File: config.mk
export PLATFORM = ihp-sg13g2
export DESIGN_NAME = dot_product_mac
export DESIGN_NICKNAME = d
export VERILOG_FILES = /design/src/rtl/dot_product_mac_pkg.sv /design/src/rtl/dp_lane_mul.sv /design/src/rtl/dot_product_mac.sv
export SDC_FILE = /design/constraint.sdc
export NUM_CORES = 1
export LEC_CHECK = 0
export BUFFER_PORTS_ARGS = -buffer_cell sg13g2_buf_4
export CAP_MARGIN = 15
export CELL_PAD_IN_SITES_DETAIL_PLACEMENT = 0
export CELL_PAD_IN_SITES_GLOBAL_PLACEMENT = 2
export CORE_ASPECT_RATIO = 0.6
export CORE_UTILIZATION = 41
export DETAILED_ROUTE_END_ITERATION = 12
export PLACE_DENSITY = 0.81
export SYNTH_ARGS = -nofsm -noshare
export SYNTH_HDL_FRONTEND = slang
export SYNTH_HIERARCHICAL = 1
export SYNTH_SLANG_ARGS = --single-unit
File: constraint.sdc
create_clock -name clk -period 4.7 [get_ports clk]
set_clock_uncertainty 0.15 [all_clocks]
set_input_delay 0.235 -clock clk [delete_from_list [all_inputs] [get_ports clk]]
set_output_delay 0.235 -clock clk [all_outputs]
set_load 0.1 [all_outputs]
File: src/rtl/dot_product_mac_pkg.sv
// rtl/dot_product_mac_pkg.sv - shared types, widths and saturation helpers for dot_product_mac
package dot_product_mac_pkg;

    typedef enum logic [1:0] {
        ACC   = 2'd0,
        DRAIN = 2'd1,
        HOLD  = 2'd2
    } state_t;

    localparam int PROD_W = 17;

    // Width of the per-beat lane sum: one product plus carry growth of the tree.
    function automatic int sum_w(input int lanes);
        return PROD_W + $clog2(lanes);
    endfunction

    // Largest positive w-bit two's-complement value (zero-extended to 64 bits).
    function automatic logic [63:0] sat_max(input int w);
        return (64'd1 << (w - 1)) - 64'd1;
    endfunction

    // Most negative w-bit value; only the low w bits are meaningful.
    function automatic logic [63:0] sat_min(input int w);
        return ~sat_max(w);
    endfunction

endpackage

File: src/rtl/dp_lane_mul.sv
// rtl/dp_lane_mul.sv - combinational unsigned x signed 8-bit lane multiplier
// Ports: a (unsigned activation), b (signed weight), p (17-bit signed product).
module dp_lane_mul
    import dot_product_mac_pkg::*;
(
    input  logic [7:0]               a,
    input  logic [7:0]               b,
    output logic signed [PROD_W-1:0] p
);

    // a is zero-extended so 255 stays positive; b is sign-extended.
    assign p = PROD_W'($signed({1'b0, a})) * PROD_W'($signed(b));

endmodule

File: src/rtl/dot_product_mac.sv
// rtl/dot_product_mac.sv - streaming multi-lane dot-product accumulator with saturation
// Ports: clk, rst_n (async low), clr (sync soft clear), sat_en;
//        in_valid/in_ready/in_a/in_b/in_last input beat stream;
//        res_valid/res_ready/res/res_ovf/res_beats result handshake.
module dot_product_mac
    import dot_product_mac_pkg::*;
#(
    parameter int LANES = 4,
    parameter int ACC_W = 32,
    parameter int CNT_W = 16
) (
    input  logic                    clk,
    input  logic                    rst_n,
    input  logic                    clr,
    input  logic                    sat_en,
    input  logic                    in_valid,
    output logic                    in_ready,
    input  logic [LANES*8-1:0]      in_a,
    input  logic [LANES*8-1:0]      in_b,
    input  logic                    in_last,
    output logic                    res_valid,
    input  logic                    res_ready,
    output logic signed [ACC_W-1:0] res,
    output logic                    res_ovf,
    output logic [CNT_W-1:0]        res_beats
);

    localparam int SUM_W = sum_w(LANES);
    localparam logic [ACC_W-1:0] ACC_MAX = ACC_W'(sat_max(ACC_W));
    localparam logic [ACC_W-1:0] ACC_MIN = ACC_W'(sat_min(ACC_W));

    state_t                    state;
    logic                      accept;

    // Input capture stage
    logic                      s0_valid;
    logic                      s0_last;
    logic [LANES*8-1:0]        s0_a;
    logic [LANES*8-1:0]        s0_b;

    // Product stage
    logic signed [PROD_W-1:0]  prod    [LANES];
    logic signed [PROD_W-1:0]  s1_prod [LANES];
    logic                      s1_valid;
    logic                      s1_last;

    // Accumulate stage
    logic [ACC_W-1:0]          acc;
    logic                      ovf;
    logic [CNT_W-1:0]          beats;
    logic signed [SUM_W-1:0]   lane_sum;
    logic [ACC_W:0]            add_full;
    logic                      add_ovf;
    logic [ACC_W-1:0]          acc_next;

    assign in_ready  = (state == ACC);
    assign accept    = in_valid && in_ready;
    assign res       = $signed(acc);
    assign res_ovf   = ovf;
    assign res_beats = beats;

    for (genvar i = 0; i < LANES; i++) begin : g_lane
        dp_lane_mul u_mul (
            .a (s0_a[8*i +: 8]),
            .b (s0_b[8*i +: 8]),
            .p (prod[i])
        );
    end

    always_comb begin
        lane_sum = '0;
        for (int i = 0; i < LANES; i++) begin
            lane_sum = lane_sum + SUM_W'(s1_prod[i]);
        end
    end

    // One guard bit: the top two bits disagree exactly when the true sum
    // does not fit in ACC_W bits; the guard bit then carries the true sign.
    always_comb begin
        add_full = {acc[ACC_W-1], acc}
                 + {{(ACC_W + 1 - SUM_W){lane_sum[SUM_W-1]}}, lane_sum};
        add_ovf  = add_full[ACC_W] ^ add_full[ACC_W-1];
        acc_next = add_full[ACC_W-1:0];
        if (add_ovf && sat_en) begin
            acc_next = add_full[ACC_W] ? ACC_MIN : ACC_MAX;
        end
    end

    always_ff @(posedge clk or negedge rst_n) begin
        if (!rst_n) begin
            state     <= ACC;
            s0_valid  <= 1'b0;
            s0_last   <= 1'b0;
            s0_a      <= '0;
            s0_b      <= '0;
            s1_valid  <= 1'b0;
            s1_last   <= 1'b0;
            for (int i = 0; i < LANES; i++) begin
                s1_prod[i] <= '0;
            end
            acc       <= '0;
            ovf       <= 1'b0;
            beats     <= '0;
            res_valid <= 1'b0;
        end else if (clr) begin
            state     <= ACC;
            s0_valid  <= 1'b0;
            s1_valid  <= 1'b0;
            acc       <= '0;
            ovf       <= 1'b0;
            beats     <= '0;
            res_valid <= 1'b0;
        end else begin
            s0_valid <= accept;
            s0_last  <= accept && in_last;
            if (accept) begin
                s0_a <= in_a;
                s0_b <= in_b;
            end

            s1_valid <= s0_valid;
            s1_last  <= s0_valid && s0_last;
            if (s0_valid) begin
                s1_prod <= prod;
            end

            if (s1_valid) begin
                acc <= acc_next;
                ovf <= ovf | add_ovf;
                if (beats != {CNT_W{1'b1}}) begin
                    beats <= beats + CNT_W'(1);
                end
            end

            case (state)
                ACC: begin
                    if (accept && in_last) begin
                        state <= DRAIN;
                    end
                end
                DRAIN: begin
                    if (s1_valid && s1_last) begin
                        state     <= HOLD;
                        res_valid <= 1'b1;
                    end
                end
                HOLD: begin
                    // Pipeline is empty here, so clearing cannot race an accumulate.
                    if (res_ready) begin
                        state     <= ACC;
                        res_valid <= 1'b0;
                        acc       <= '0;
                        ovf       <= 1'b0;
                        beats     <= '0;
                    end
                end
                default: state <= ACC;
            endcase
        end
    end

endmodule

-- Word-level counts from Yosys, hierarchy flattened
Index checks and enable logic that the tools add are counted.
- logic and storage cells: 70
- input port bits: 71
- flip-flop bits (word level): 188
- reduce and logical (&&, ||, !) cells: 11
- equal/unequal tests: 6
- $add $sub $neg: 5
- multiplexer cells: 26
- bitwise operators: 3
- multiply operators: 4
- operators with widths (cell ; number):
    32-bit two-way mux ; 6
    16-bit two-way mux ; 5
    9-bit by 8-bit multiplier with 17-bit output ; 4
    32-bit by 19-bit adder with 33-bit output ; 1
    18-bit by 17-bit adder with 19-bit output ; 1
    19-bit by 17-bit adder with 19-bit output ; 1
    17-bit by 17-bit adder with 18-bit output ; 1
    16-bit by 1-bit adder with 16-bit output, second input constant ; 1
    16-bit != test, second input constant ; 1
    1-bit two-way mux ; 9
    2-bit two-way mux ; 4
    3-bit != test, second input constant ; 2
    2-bit one-hot mux with 3 select lines ; 1
    3-bit AND reduction ; 2
    1-bit logical AND ; 5
    2-bit AND reduction ; 2
    3-bit by 2-bit != test with 1-bit output, second input constant ; 1
    3-bit nonzero test ; 1
    2-bit by 1-bit equality test with 1-bit output, second input constant ; 1
    2-bit equality test, second input constant ; 1
    2-bit logical NOT ; 1
    1-bit one-hot mux with 2 select lines ; 1
    1-bit inverter ; 1
    1-bit OR ; 1
    1-bit bitwise XOR ; 1

-- Depth between registers and ports, before layout
Gate-level depths: netlist of run 1.
- depth in word-level cells: 11
- gate-level depth with buffers: 28

-- Modules after synthesis
The synthesis of run 1 kept the hierarchy.
- by module, submodules not included (module ; cells an instance ; times used ; area each (sq um) ; sequential area each (sq um)):
    dot_product_mac ; 1683 ; 1 ; 24845.5 ; 9209.9
    dp_lane_mul ; 476 ; 4 ; 5159.5 ; 0.0

-- Least setup slack after synthesis of run 1
No wires, ideal clock.
- path kind: register to register
- start: register acc[3] (netlist: res[3])
- end: register acc[23] (netlist: res[23])
- period minus slack after synthesis: 3.539 ns
- setup slack: 1.161 ns
- required time: 4.431 ns
- path buffers: 7
- stages on the path, launching flop included: 26
- arrival time: 3.270 ns
- cell sequence: dfrbpq_1 o21ai_1 and3_2 or3_1 buf_2 a21o_1 and3_1 buf_2 or2_1 a221oi_1 nor4_1 or3_1 buf_2 a21o_1 a221oi_1 a221oi_1 buf_4 o21ai_1 nand4_1 nand3_1 nand4_1 o21ai_1 buf_2 buf_8 buf_16 nor2_1
- longest elaborated chain between the ends: 8
- elaborated cells on any way between the ends: 9
- RTL lines (what ; RTL line ; source):
    start: declaration ; dot_product_mac.sv:48 ; logic [ACC_W-1:0] acc;
    start signal: assignment ; dot_product_mac.sv:128 ; acc <= acc_next;
    32-bit by 19-bit adder with 33-bit output * ; dot_product_mac.sv:81 ; + {{(ACC_W + 1 - SUM_W){lane_sum[SUM_W-1]}}, lane_sum};
    1-bit bitwise XOR ; dot_product_mac.sv:82 ; add_ovf = add_full[ACC_W] ^ add_full[ACC_W-1];
    1-bit logical AND ; dot_product_mac.sv:84 ; if (add_ovf && sat_en) begin
    32-bit two-way mux * ; dot_product_mac.sv:84 ;
    32-bit two-way mux * ; dot_product_mac.sv:127 ; if (s1_valid) begin
    32-bit two-way mux ; dot_product_mac.sv:149 ; if (res_ready) begin
    32-bit two-way mux * ; dot_product_mac.sv:135 ; case (state)
    32-bit two-way mux * ; dot_product_mac.sv:105 ; end else if (clr) begin
Mark *: on every way between the ends. The rest lies on a longest branch, timed or not.
A chain may end at the register's enable or synchronous reset.

-- Worst setup path after layout of run 1
- start: register s1_prod[33] in the netlist's numbering
- end: register acc[19] (netlist: res[19])
- longest elaborated chain between the ends: 10
- elaborated cells on any way between the ends: 11
- RTL lines (what ; RTL line ; source):
    start: declaration ; dot_product_mac.sv:43 ; logic signed [PROD_W-1:0] s1_prod [LANES];
    start signal: assignment ; dot_product_mac.sv:124 ; s1_prod <= prod;
    18-bit by 17-bit adder with 19-bit output * ; dot_product_mac.sv:73 ; lane_sum = lane_sum + SUM_W'(s1_prod[i]);
    19-bit by 17-bit adder with 19-bit output * ; dot_product_mac.sv:73 ;
    32-bit by 19-bit adder with 33-bit output * ; dot_product_mac.sv:81 ;
    1-bit bitwise XOR ; dot_product_mac.sv:82 ;
    1-bit logical AND ; dot_product_mac.sv:84 ;
    32-bit two-way mux * ; dot_product_mac.sv:84 ;
    32-bit two-way mux * ; dot_product_mac.sv:127 ;
    32-bit two-way mux ; dot_product_mac.sv:149 ;
    32-bit two-way mux * ; dot_product_mac.sv:135 ;
    32-bit two-way mux * ; dot_product_mac.sv:105 ;
Marked as above.

==> results of run 1 <==
metal layers:
metal / track usage / share of wire / vias to the layer above
Metal5: 0.000922 / 0.0030 / -
Metal4: 0.00198 / 0.025 / 12
Metal3: 0.171 / 0.50 / 514
Metal2: 0.201 / 0.47 / 11152
Metal1: - / - / 12614
worst paths after layout:
check | end | slack, ns | cells after the start
max reg2reg | res[19]$_DFF_PN0_ | 0.35 | 25
max | res[19]$_DFF_PN0_ | 0.35 | 25
min in group asynchronous | res_beats[3]$_DFF_PN0_ | 0.38 | 2
min | state[1]$_DFFE_PN0P_ | 0.1 | 3
min reg2reg | state[0]$_DFFE_PN0P_ | 0.14 | 1
max in group asynchronous | s1_prod[61]$_DFFE_PN0P_ | 2.70 | 7
placed cells by master (no fill, tap or decap), types with 36 or more instances in the layout:
cell type and n:
a21o_1 110, a21oi_1 270, a221oi_1 55, a22oi_1 95
and2_1 83, and3_1 40, buf_1 244, buf_16 49
buf_4 122, dfrbpq_1 188, dlygate4sd3_1 69, inv_1 110
mux2_1 130, nand2_1 401, nand2_2 36, nand2b_1 103
nand3_1 110, nand4_1 43, nor2_1 253, nor2b_1 93
nor3_1 64, o21ai_1 360, or2_1 79, xnor2_1 369
xor2_1 161
worst max-delay path, stage by stage, from the launching register on:
cell and delay (ns):
dfrbpq_1 0.24, buf_1 0.16, buf_1 0.14, buf_1 0.16
nor2_1 0.12, a22oi_1 0.11, nand4_1 0.15, xnor2_1 0.15
xor2_1 0.14, o21ai_1 0.14, a221oi_1 0.19, buf_2 0.13
a221oi_1 0.07, nor3_1 0.22, o21ai_1 0.09, a221oi_1 0.25
a221oi_1 0.17, buf_4 0.12, o21ai_1 0.13, nand4_1 0.21
nand3_1 0.11, nand4_1 0.16, o21ai_1 0.19, buf_1 0.19
buf_1 0.22, nor2_1 0.09
cell families (layout without fill, tap and decap cells):
| logic type | count (synthesis) | count (layout) |
|---|---|---|
| simple gates | 1404 | 1404 |
| buf+inv | 431 | 608 |
| flops | 188 | 188 |
| xor+xnor | 530 | 530 |
| mux | 133 | 133 |
| compound gates | 901 | 901 |
metrics by stage:
step,util,setup WS [ns]
floorplan,-,1.16
global route,0.444,-0.0251
global placement,0.413,0.578
CTS,0.444,0.351
detailed placement,0.413,0.378
finish,0.444,0.355
synthesized netlist by cell type, types with 21 or more instances:
cell type and number:
nor3_1 64, buf_2 60, buf_1 156, a21oi_1 270
mux2_1 130, o21ai_1 360, nand2_1 401, and2_1 83
inv_1 106, nor2_1 253, nand4_1 43, a22oi_1 95
nand2_2 36, a221oi_1 55, dfrbpq_1 188, xnor2_1 369
or3_1 33, and3_1 40, buf_4 24, nand3b_1 21
nor2b_1 93, xor2_1 161, or2_1 79, buf_8 64
nand2b_1 103, nand3_1 110, a21o_1 110
repair_timing:
action | CTS | global route
hold buffers | 69 | 0
hold endpoints to repair | 71 | 0
setup buffers | 0 | 3
endpoints found under the setup margin | 0 | 9
registers in the layout (all words and copies together) (netlist names):
register   flops
res           32
res_beats     16
res_ovf        1
res_valid      1
s0_a          32
s0_b          32
s0_last        1
s0_valid       1
s1_last        1
s1_prod       68
s1_valid       1
state          2
final cells by class:
cell class	count	area (um2)	share of cell area
clock buffer	49	2220	0.0460
clock inverter	4	21.8	0.000451
inverter	114	635	0.0131
multi-input combinational	2968	31500	0.652
sequential	188	9210	0.191
timing repair buffer	441	4720	0.0977
==> results.py, run 1 <==
metrics = {
    "status": {
        "status": "finished with violations",
        "violations": "fanout limit",
    },
    "critical_path": {
        "worstPathMaxFanout": 8,
        "crit_start": "s1_prod[33]$_DFFE_PN0P_",
        "worstPathArrival_ns": 4.37,
        "worstPathRequired_ns": 4.73,
        "crit_type": "flip-flop to flip-flop",
        "start_kind": "flip-flop",
        "rr_startpoint": "s1_prod[33]$_DFFE_PN0P_",
        "end_kind": "flip-flop",
    },
    "route": {
        "first_pass_iters": 5,
        "routed_wl_um": 99900,
        "drc_errors": 0,
        "antenna_left": 0,
        "vias": 24292,
        "wl_metal4_um": 2530,
        "routedWlPerCell_um": 26.5,
        "wl_metal2_um": 47100,
        "vias_per_cell": 6.45,
        "dr_wl_metal3_um": 50000,
        "drtIter0Drc": 1418,
    },
    "sta": {
        "timing.final.max_slew_violations": 0,
        "slew_headroom": 0.766,
        "fin_setup_tns_ns": 0,
        "min_period_ns": 4.35,
        "hold_viol_final": 0,
        "drv_fanout": 1,
        "tightestPinTransition_ns": 0.586,
        "finalSetupViolations": 0,
        "max_freq_ghz": 0.230,
        "whs_ns": 0.0994,
        "min_period_over_period": 0.925,
    },
    "grt": {
        "grt-ovfl-total": 0,
        "grt_first_pass_wirelength_um": 156000,
        "track_usage": 0.0934,
        "antenna_found_initial": 0,
        "grt_pass1_vias": 24104,
        "grt_start_max_net_pins": 17,
    },
    "yosys": {
        "synth_top_area_frac": 0.202,
        "synth_cell_types": 37,
        "synth_compound_area_frac": 0.200,
        "ys_warn_count": 7,
        "seq_area_frac_synth": 0.202,
        "synth_mux_area_frac": 0.0544,
        "yosys.area.top_type": "dfrbpq_1",
        "synthTopCellsByArea": "dfrbpq_1 20%, xnor2_1 12%, o21ai_1 7.2%",
        "netlist_instances": 3587,
        "synth_flop_cell": "dfrbpq_1",
        "netlist_area_um2": 45500,
        "synth_comb_area_leader": "simple AND/OR/NAND/NOR gates",
        "avgSynthCellArea_um2": 12.7,
        "ys_seq_elements": 188,
        "syn_nets": 3658,
        "synthXorXnorAreaFrac": 0.169,
        "synthSimpleGateAreaFrac": 0.269,
    },
    "clocking": {
        "clk_latency_ns": 0.31,
        "cts_tree": "done",
        "clkTransAtPathRegs_ns": 0.02,
        "cts_sinks": 188,
        "cts_root_buf": "buf_16",
        "clockBufferDepth": 3,
        "htree_levels": 5,
        "cts_resized": 0,
        "numCtsBuffers": 49,
    },
    "die": {
        "die_x_um": 465,
        "ios": 122,
        "rows": 67,
        "die_height_um": 293,
        "core_area_um2": 109000,
        "dieArea_um2": 136000,
        "initial_core_util": 0.418,
        "taps": 0,
    },
    "finish": {
        "drive_gt1_frac": 0.0654,
        "syn_to_final_growth_pct": 6.25,
        "fin_cells": 3764,
        "fill_cells": 6763,
        "antenna_cells": 0,
        "finish.net_count": 3833,
        "fin_area_um2": 48300,
    },
    "placement": {
        "post-place-cells": 3639,
        "dpl-instance-area_um2": 44900,
        "gp_congestion": 0.488,
        "hpwlAfterDp_um": 81700,
        "numPortBuffers": 121,
    },
    "hold_path": {
        "hp-start": "clr",
        "hp-class": "primary input to flip-flop",
    },
    "run": {
        "max-cap-violations": 0,
    },
}
Power of run 1 is left out: the tool's default activity adds up to more than one toggle a clock period on the data nets, which glitch-free logic cannot reach.
==> inputs of run 2 (changes only) <==
--- a/config.mk
+++ b/config.mk
@@ -10,6 +10,7 @@
 export CELL_PAD_IN_SITES_DETAIL_PLACEMENT = 0
 export CELL_PAD_IN_SITES_GLOBAL_PLACEMENT = 2
 export CORE_ASPECT_RATIO = 0.6
+export CORE_MARGIN = 24
 export CORE_UTILIZATION = 41
 export DETAILED_ROUTE_END_ITERATION = 12
 export PLACE_DENSITY = 0.81
==> run 2 against run 1 <==
Non-clock buffer count shrank 6; critical path depth is 5 lower; worst setup slack gained 0.069 ns; cell count down 0.16%; wire length grew 1.4%; final area down 0.14%; critical endpoint is now res[0]$_DFF_PN0_; clock-buffer cell count did not move; the flow still finishes with violations (fanout limit); highest routed layer unchanged; core utilization fell by 0.060 points; sequential share of layout area hardly changed.
==> results.py, run 2 (same netlist as run 1, synthesis figures left out) <==
metrics = {
    "status": {
        "status": "finished with violations",
        "violations": "fanout limit",
    },
    "die": {
        "dieArea_um2": 146000,
        "taps": 0,
        "core_area_um2": 109000,
        "initial_core_util": 0.418,
        "die_x_um": 478,
        "rows": 67,
        "ios": 122,
        "die_height_um": 306,
    },
    "sta": {
        "whs_ns": 0.0599,
        "finalSetupViolations": 0,
        "slew_headroom": 0.613,
        "max_freq_ghz": 0.234,
        "min_period_ns": 4.28,
        "tightestPinTransition_ns": 0.970,
        "timing.final.max_slew_violations": 0,
        "min_period_over_period": 0.910,
        "rsz0062_at_grt": "false",
        "hold_viol_final": 0,
        "drv_fanout": 1,
        "fin_setup_tns_ns": 0,
    },
    "finish": {
        "final_cell_mix": "401 x nand2_1, 369 x xnor2_1, 360 x o21ai_1",
        "largest_reg_flops": 68,
        "fill_cells": 6820,
        "syn_to_final_growth_pct": 6.11,
        "fin_util": 0.444,
        "fin_cells": 3758,
        "regMostFlops": "s1_prod",
        "antenna_cells": 0,
        "finish.net_count": 3827,
        "final_common_cell": "nand2_1",
        "drive_gt1_frac": 0.0644,
    },
    "route": {
        "antenna_left": 0,
        "drc_errors": 0,
        "first_pass_iters": 5,
        "routed_wl_um": 101000,
        "routedWlPerCell_um": 26.9,
        "drtIter0Drc": 1089,
        "vias": 23998,
        "vias_per_cell": 6.39,
    },
    "clocking": {
        "numCtsBuffers": 49,
        "cts_sinks": 188,
        "clkTransAtPathRegs_ns": 0.02,
        "clk_latency_ns": 0.31,
        "clockBufferDepth": 3,
        "postCtsSetupBuffers": 0,
        "ctsHoldBuffers": 68,
        "cts_resized": 0,
        "cts_root_buf": "buf_16",
        "htree_levels": 5,
        "cts_tree": "done",
    },
    "run": {
        "max-cap-violations": 0,
    },
    "grt": {
        "grt_pass1_vias": 24262,
        "track_usage": 0.0887,
        "grt_start_max_net_pins": 17,
        "antenna_found_initial": 0,
        "grt-ovfl-total": 0,
        "grt_first_pass_wirelength_um": 159000,
    },
    "critical_path": {
        "worstPathMaxFanout": 8,
        "crit_type": "flip-flop to flip-flop",
        "start_kind": "flip-flop",
        "worstPathRequired_ns": 4.73,
        "worstPathArrival_ns": 4.30,
        "end_kind": "flip-flop",
    },
    "placement": {
        "post-place-cells": 3637,
        "gp_congestion": 0.477,
        "hpwlAfterDp_um": 83000,
        "numPortBuffers": 121,
    },
    "hold_path": {
        "hp-class": "primary input to flip-flop",
    },
}
run 2: cell types whose count changed in the layout (fill, tap and decap cells not counted), sizes merged:
cell	delta
dlygate4sd3	-1
buf	-5
run 2: critical path, stage by stage, from the launching register on:
cell and delay, ns:
dfrbpq_1 0.24, buf_1 0.18, xnor2_1 0.18, xor2_1 0.30, buf_1 0.21, xnor2_1 0.15, xnor2_1 0.13, o21ai_1 0.08
a221oi_1 0.29, a221oi_1 0.13, nor3_1 0.19, o21ai_1 0.09, a221oi_1 0.21, a221oi_1 0.23, o21ai_1 0.18, nand4_1 0.21
nand3_1 0.11, nand4_1 0.16, o21ai_1 0.41, buf_1 0.25, nor3_1 0.08
run 2: final timing paths:
path,startpoint,endpoint,slack [ns],depth (start not counted)
setup / recovery,s1_prod[50]$_DFFE_PN0P_,res[0]$_DFF_PN0_,0.42,20
hold / removal,sat_en,res[31]$_DFF_PN0_,0.06,3
setup reg to reg,s1_prod[50]$_DFFE_PN0P_,res[0]$_DFF_PN0_,0.42,20
hold reg to reg,state[1]$_DFFE_PN0P_,state[0]$_DFFE_PN0P_,0.14,1
max in group asynchronous,rst_n,res[18]$_DFF_PN0_,2.78,7
min in group asynchronous,rst_n,res_beats[6]$_DFF_PN0_,0.39,2
run 2: layer usage:
metal   GRT usage  vias up  wire length (um)
Metal1          -    12614                 -
Metal2      0.194    10963             48900
Metal3      0.163      413             50500
Metal4   0.000343        8              1750
Metal5          0        -                47
run 2: cell type report:
class                   count  area (um2)  area share
inverters                 114         635      0.0132
repair buffers            435        4660      0.0965
flip-flops and latches    188        9210       0.191
clock buffers              49        2220      0.0461
multi-input cells        2968       31500       0.653
clock inverters             4        21.8    0.000451
run 2: per-stage QoR:
stage,area [um2],setup WS [ns]
2_1_floorplan,45500,1.16
3_3_place_gp,44900,0.571
3_5_place_dp,44900,0.497
4_1_cts,48300,0.446
5_1_grt,48300,0.0378
6_report,48300,0.424
Power of run 2 is left out for the same reason.
==> inputs of run 3 (changes only) <==
--- a/config.mk
+++ b/config.mk
@@ -5,15 +5,15 @@
 export SDC_FILE = /design/constraint.sdc
 export NUM_CORES = 1
 export LEC_CHECK = 0
-export BUFFER_PORTS_ARGS = -buffer_cell sg13g2_buf_4
 export CAP_MARGIN = 15
 export CELL_PAD_IN_SITES_DETAIL_PLACEMENT = 0
 export CELL_PAD_IN_SITES_GLOBAL_PLACEMENT = 2
 export CORE_ASPECT_RATIO = 0.6
 export CORE_MARGIN = 24
-export CORE_UTILIZATION = 41
+export CORE_UTILIZATION = 42
 export DETAILED_ROUTE_END_ITERATION = 12
-export PLACE_DENSITY = 0.81
+export DONT_BUFFER_PORTS = 1
+export PLACE_DENSITY = 0.8
 export SYNTH_ARGS = -nofsm -noshare
 export SYNTH_HDL_FRONTEND = slang
 export SYNTH_HIERARCHICAL = 1
==> run 3 against run 2 <==
The run ends with hold timing, fanout limit unresolved; die area is 2.1% lower; sequential share of layout area grew 0.69 points; first-iteration DRC count up 11%; highest routed layer unchanged.
==> results.py, run 3 (same netlist as run 1, synthesis figures left out) <==
metrics = {
    "sta": {
        "fin_setup_tns_ns": 0,
        "drv_fanout": 2,
        "whs_ns": -0.0473,
        "min_period_ns": 4.19,
        "finalSetupViolations": 0,
        "hold_viol_final": 7,
        "timing.final.max_slew_violations": 0,
        "slew_headroom": 0.630,
        "min_period_over_period": 0.891,
        "fin_ws_ns": 0.511,
        "rsz0062_at_grt": "false",
        "max_freq_ghz": 0.239,
        "tightestPinTransition_ns": 0.929,
    },
    "grt": {
        "grt_pass1_vias": 23895,
        "grt_first_pass_wirelength_um": 157000,
        "antenna_found_initial": 0,
        "grt_start_max_net_pins": 189,
        "grt-ovfl-total": 0,
        "track_usage": 0.0900,
    },
    "route": {
        "drtIter0Drc": 1204,
        "vias": 23887,
        "routedWlPerCell_um": 27.9,
        "vias_per_cell": 6.57,
        "antenna_left": 0,
        "first_pass_iters": 5,
        "routed_wl_um": 101000,
        "drc_errors": 0,
    },
    "clocking": {
        "cts_resized": 0,
        "htree_levels": 5,
        "clockBufferDepth": 3,
        "cts_root_buf": "buf_16",
        "numCtsBuffers": 49,
        "cts_tree": "done",
        "clkTransAtPathRegs_ns": 0.02,
        "clk_latency_ns": 0.31,
        "cts_sinks": 188,
    },
    "die": {
        "dieArea_um2": 143000,
        "die_height_um": 303,
        "rows": 66,
        "ios": 122,
        "core_area_um2": 106000,
        "taps": 0,
        "die_x_um": 473,
        "initial_core_util": 0.429,
    },
    "finish": {
        "final_cell_mix": "401 x nand2_1, 369 x xnor2_1, 360 x o21ai_1",
        "fin_area_um2": 46600,
        "finish.net_count": 3705,
        "final_common_cell": "nand2_1",
        "regMostFlops": "s1_prod",
        "syn_to_final_growth_pct": 2.39,
        "antenna_cells": 0,
        "largest_reg_flops": 68,
        "drive_gt1_frac": 0.0338,
    },
    "placement": {
        "dpl-instance-area_um2": 43100,
        "numPortBuffers": 0,
        "gp_congestion": 0.492,
        "pre_cts_slack_ns": 0.384,
        "hpwlAfterDp_um": 82100,
    },
    "critical_path": {
        "crit_slowest_cell": "dlygate4sd3_1",
        "crit_start": "s1_prod[16]$_DFFE_PN0P_",
        "worstPathRequired_ns": 4.74,
        "start_kind": "flip-flop",
        "rr_startpoint": "s1_prod[16]$_DFFE_PN0P_",
        "end_kind": "flip-flop",
        "crit_type": "flip-flop to flip-flop",
        "cp_num_buf_inv": 3,
        "worstPathArrival_ns": 4.22,
        "cp_top_family": "compound AO/OA/AOI/OAI gates",
        "worstPathMaxFanout": 8,
        "path_cells": "buf_1, buf_1, and2_1, a21oi_1, nand4_1, xor2_1, xor2_1, and3_1, or2_1, a221oi_1, nor3_1, o21ai_1, a221oi_1, a221oi_1, o21ai_1, nand4_1, a21oi_1, nor2_1, mux2_1, a21oi_1, dlygate4sd3_1",
        "cpPeakStageDelay_ns": 0.37,
    },
    "hold_path": {
        "hp-class": "primary input to asynchronous set/reset pin",
    },
    "run": {
        "max-cap-violations": 0,
    },
    "status": {
        "violations": "hold timing, fanout limit",
        "status": "finished with violations",
    },
}
## run 3: changes by cell type in the layout (fill, tap and decap cells not counted), sizes merged
cell         delta
dlygate4sd3     +6
buf           -128
## run 3: per-stage QoR
| stage | util | hold slack, ns | std cells |
|---|---|---|---|
| 2_1_floorplan | - | 0.108 | 3587 |
| 3_3_place_gp | 0.407 | 0.121 | 3508 |
| 3_5_place_dp | 0.407 | 0.136 | 3508 |
| 4_1_cts | 0.439 | 0.00573 | 3633 |
| 5_1_grt | 0.439 | 0.0211 | 3636 |
| 6_report | 0.439 | -0.0473 | 3636 |
## run 3: final timing paths
kind | to | slack, ns | depth (start not counted)
max | res[31]$_DFF_PN0_ | 0.51 | 21
min | res_beats[4]$_DFF_PN0_ | -0.05 | 0
max reg2reg | res[31]$_DFF_PN0_ | 0.51 | 21
min reg2reg | state[0]$_DFFE_PN0P_ | 0.15 | 1
max in group asynchronous | s0_a[11]$_DFFE_PN0P_ | 3.85 | 1
min in group clk | s1_last$_DFFE_PN0N_ | 0.06 | 3
## run 3: worst register-to-register path, stage by stage (launching register included)
cell and delay (ns):
dfrbpq_1 0.19, buf_1 0.14, buf_1 0.18, and2_1 0.15, a21oi_1 0.16, nand4_1 0.14, xor2_1 0.20, xor2_1 0.33
and3_1 0.20, or2_1 0.10, a221oi_1 0.09, nor3_1 0.20, o21ai_1 0.09, a221oi_1 0.22, a221oi_1 0.25, o21ai_1 0.17
nand4_1 0.21, a21oi_1 0.22, nor2_1 0.10, mux2_1 0.13, a21oi_1 0.07, dlygate4sd3_1 0.37
## run 3: cell type report
class	count	area [um2]
Multi-Input combinational cell	2968	31500
Fill cell	6582	59400
Clock buffer	49	2220
Clock inverter	4	21.8
Sequential cell	188	9210
Timing Repair Buffer	313	2970
Inverter	114	635
## run 3: routing by layer
layer   GRT usage  up-vias  wire length, um  share of wire
Metal2      0.193    10996            47800           0.47
Metal4   0.000461        3             2470          0.024
Metal1          -    12366                -              -
Metal5          0        -                5       0.000049
Metal3      0.168      522            51100           0.50
## run 3: timing repair
action / CTS / global route
endpoints found under the setup margin: 0 / 22
setup buffers: 0 / 1
hold buffers: 72 / 2
hold endpoints to repair: 74 / 4
Power of run 3 is left out for the same reason.
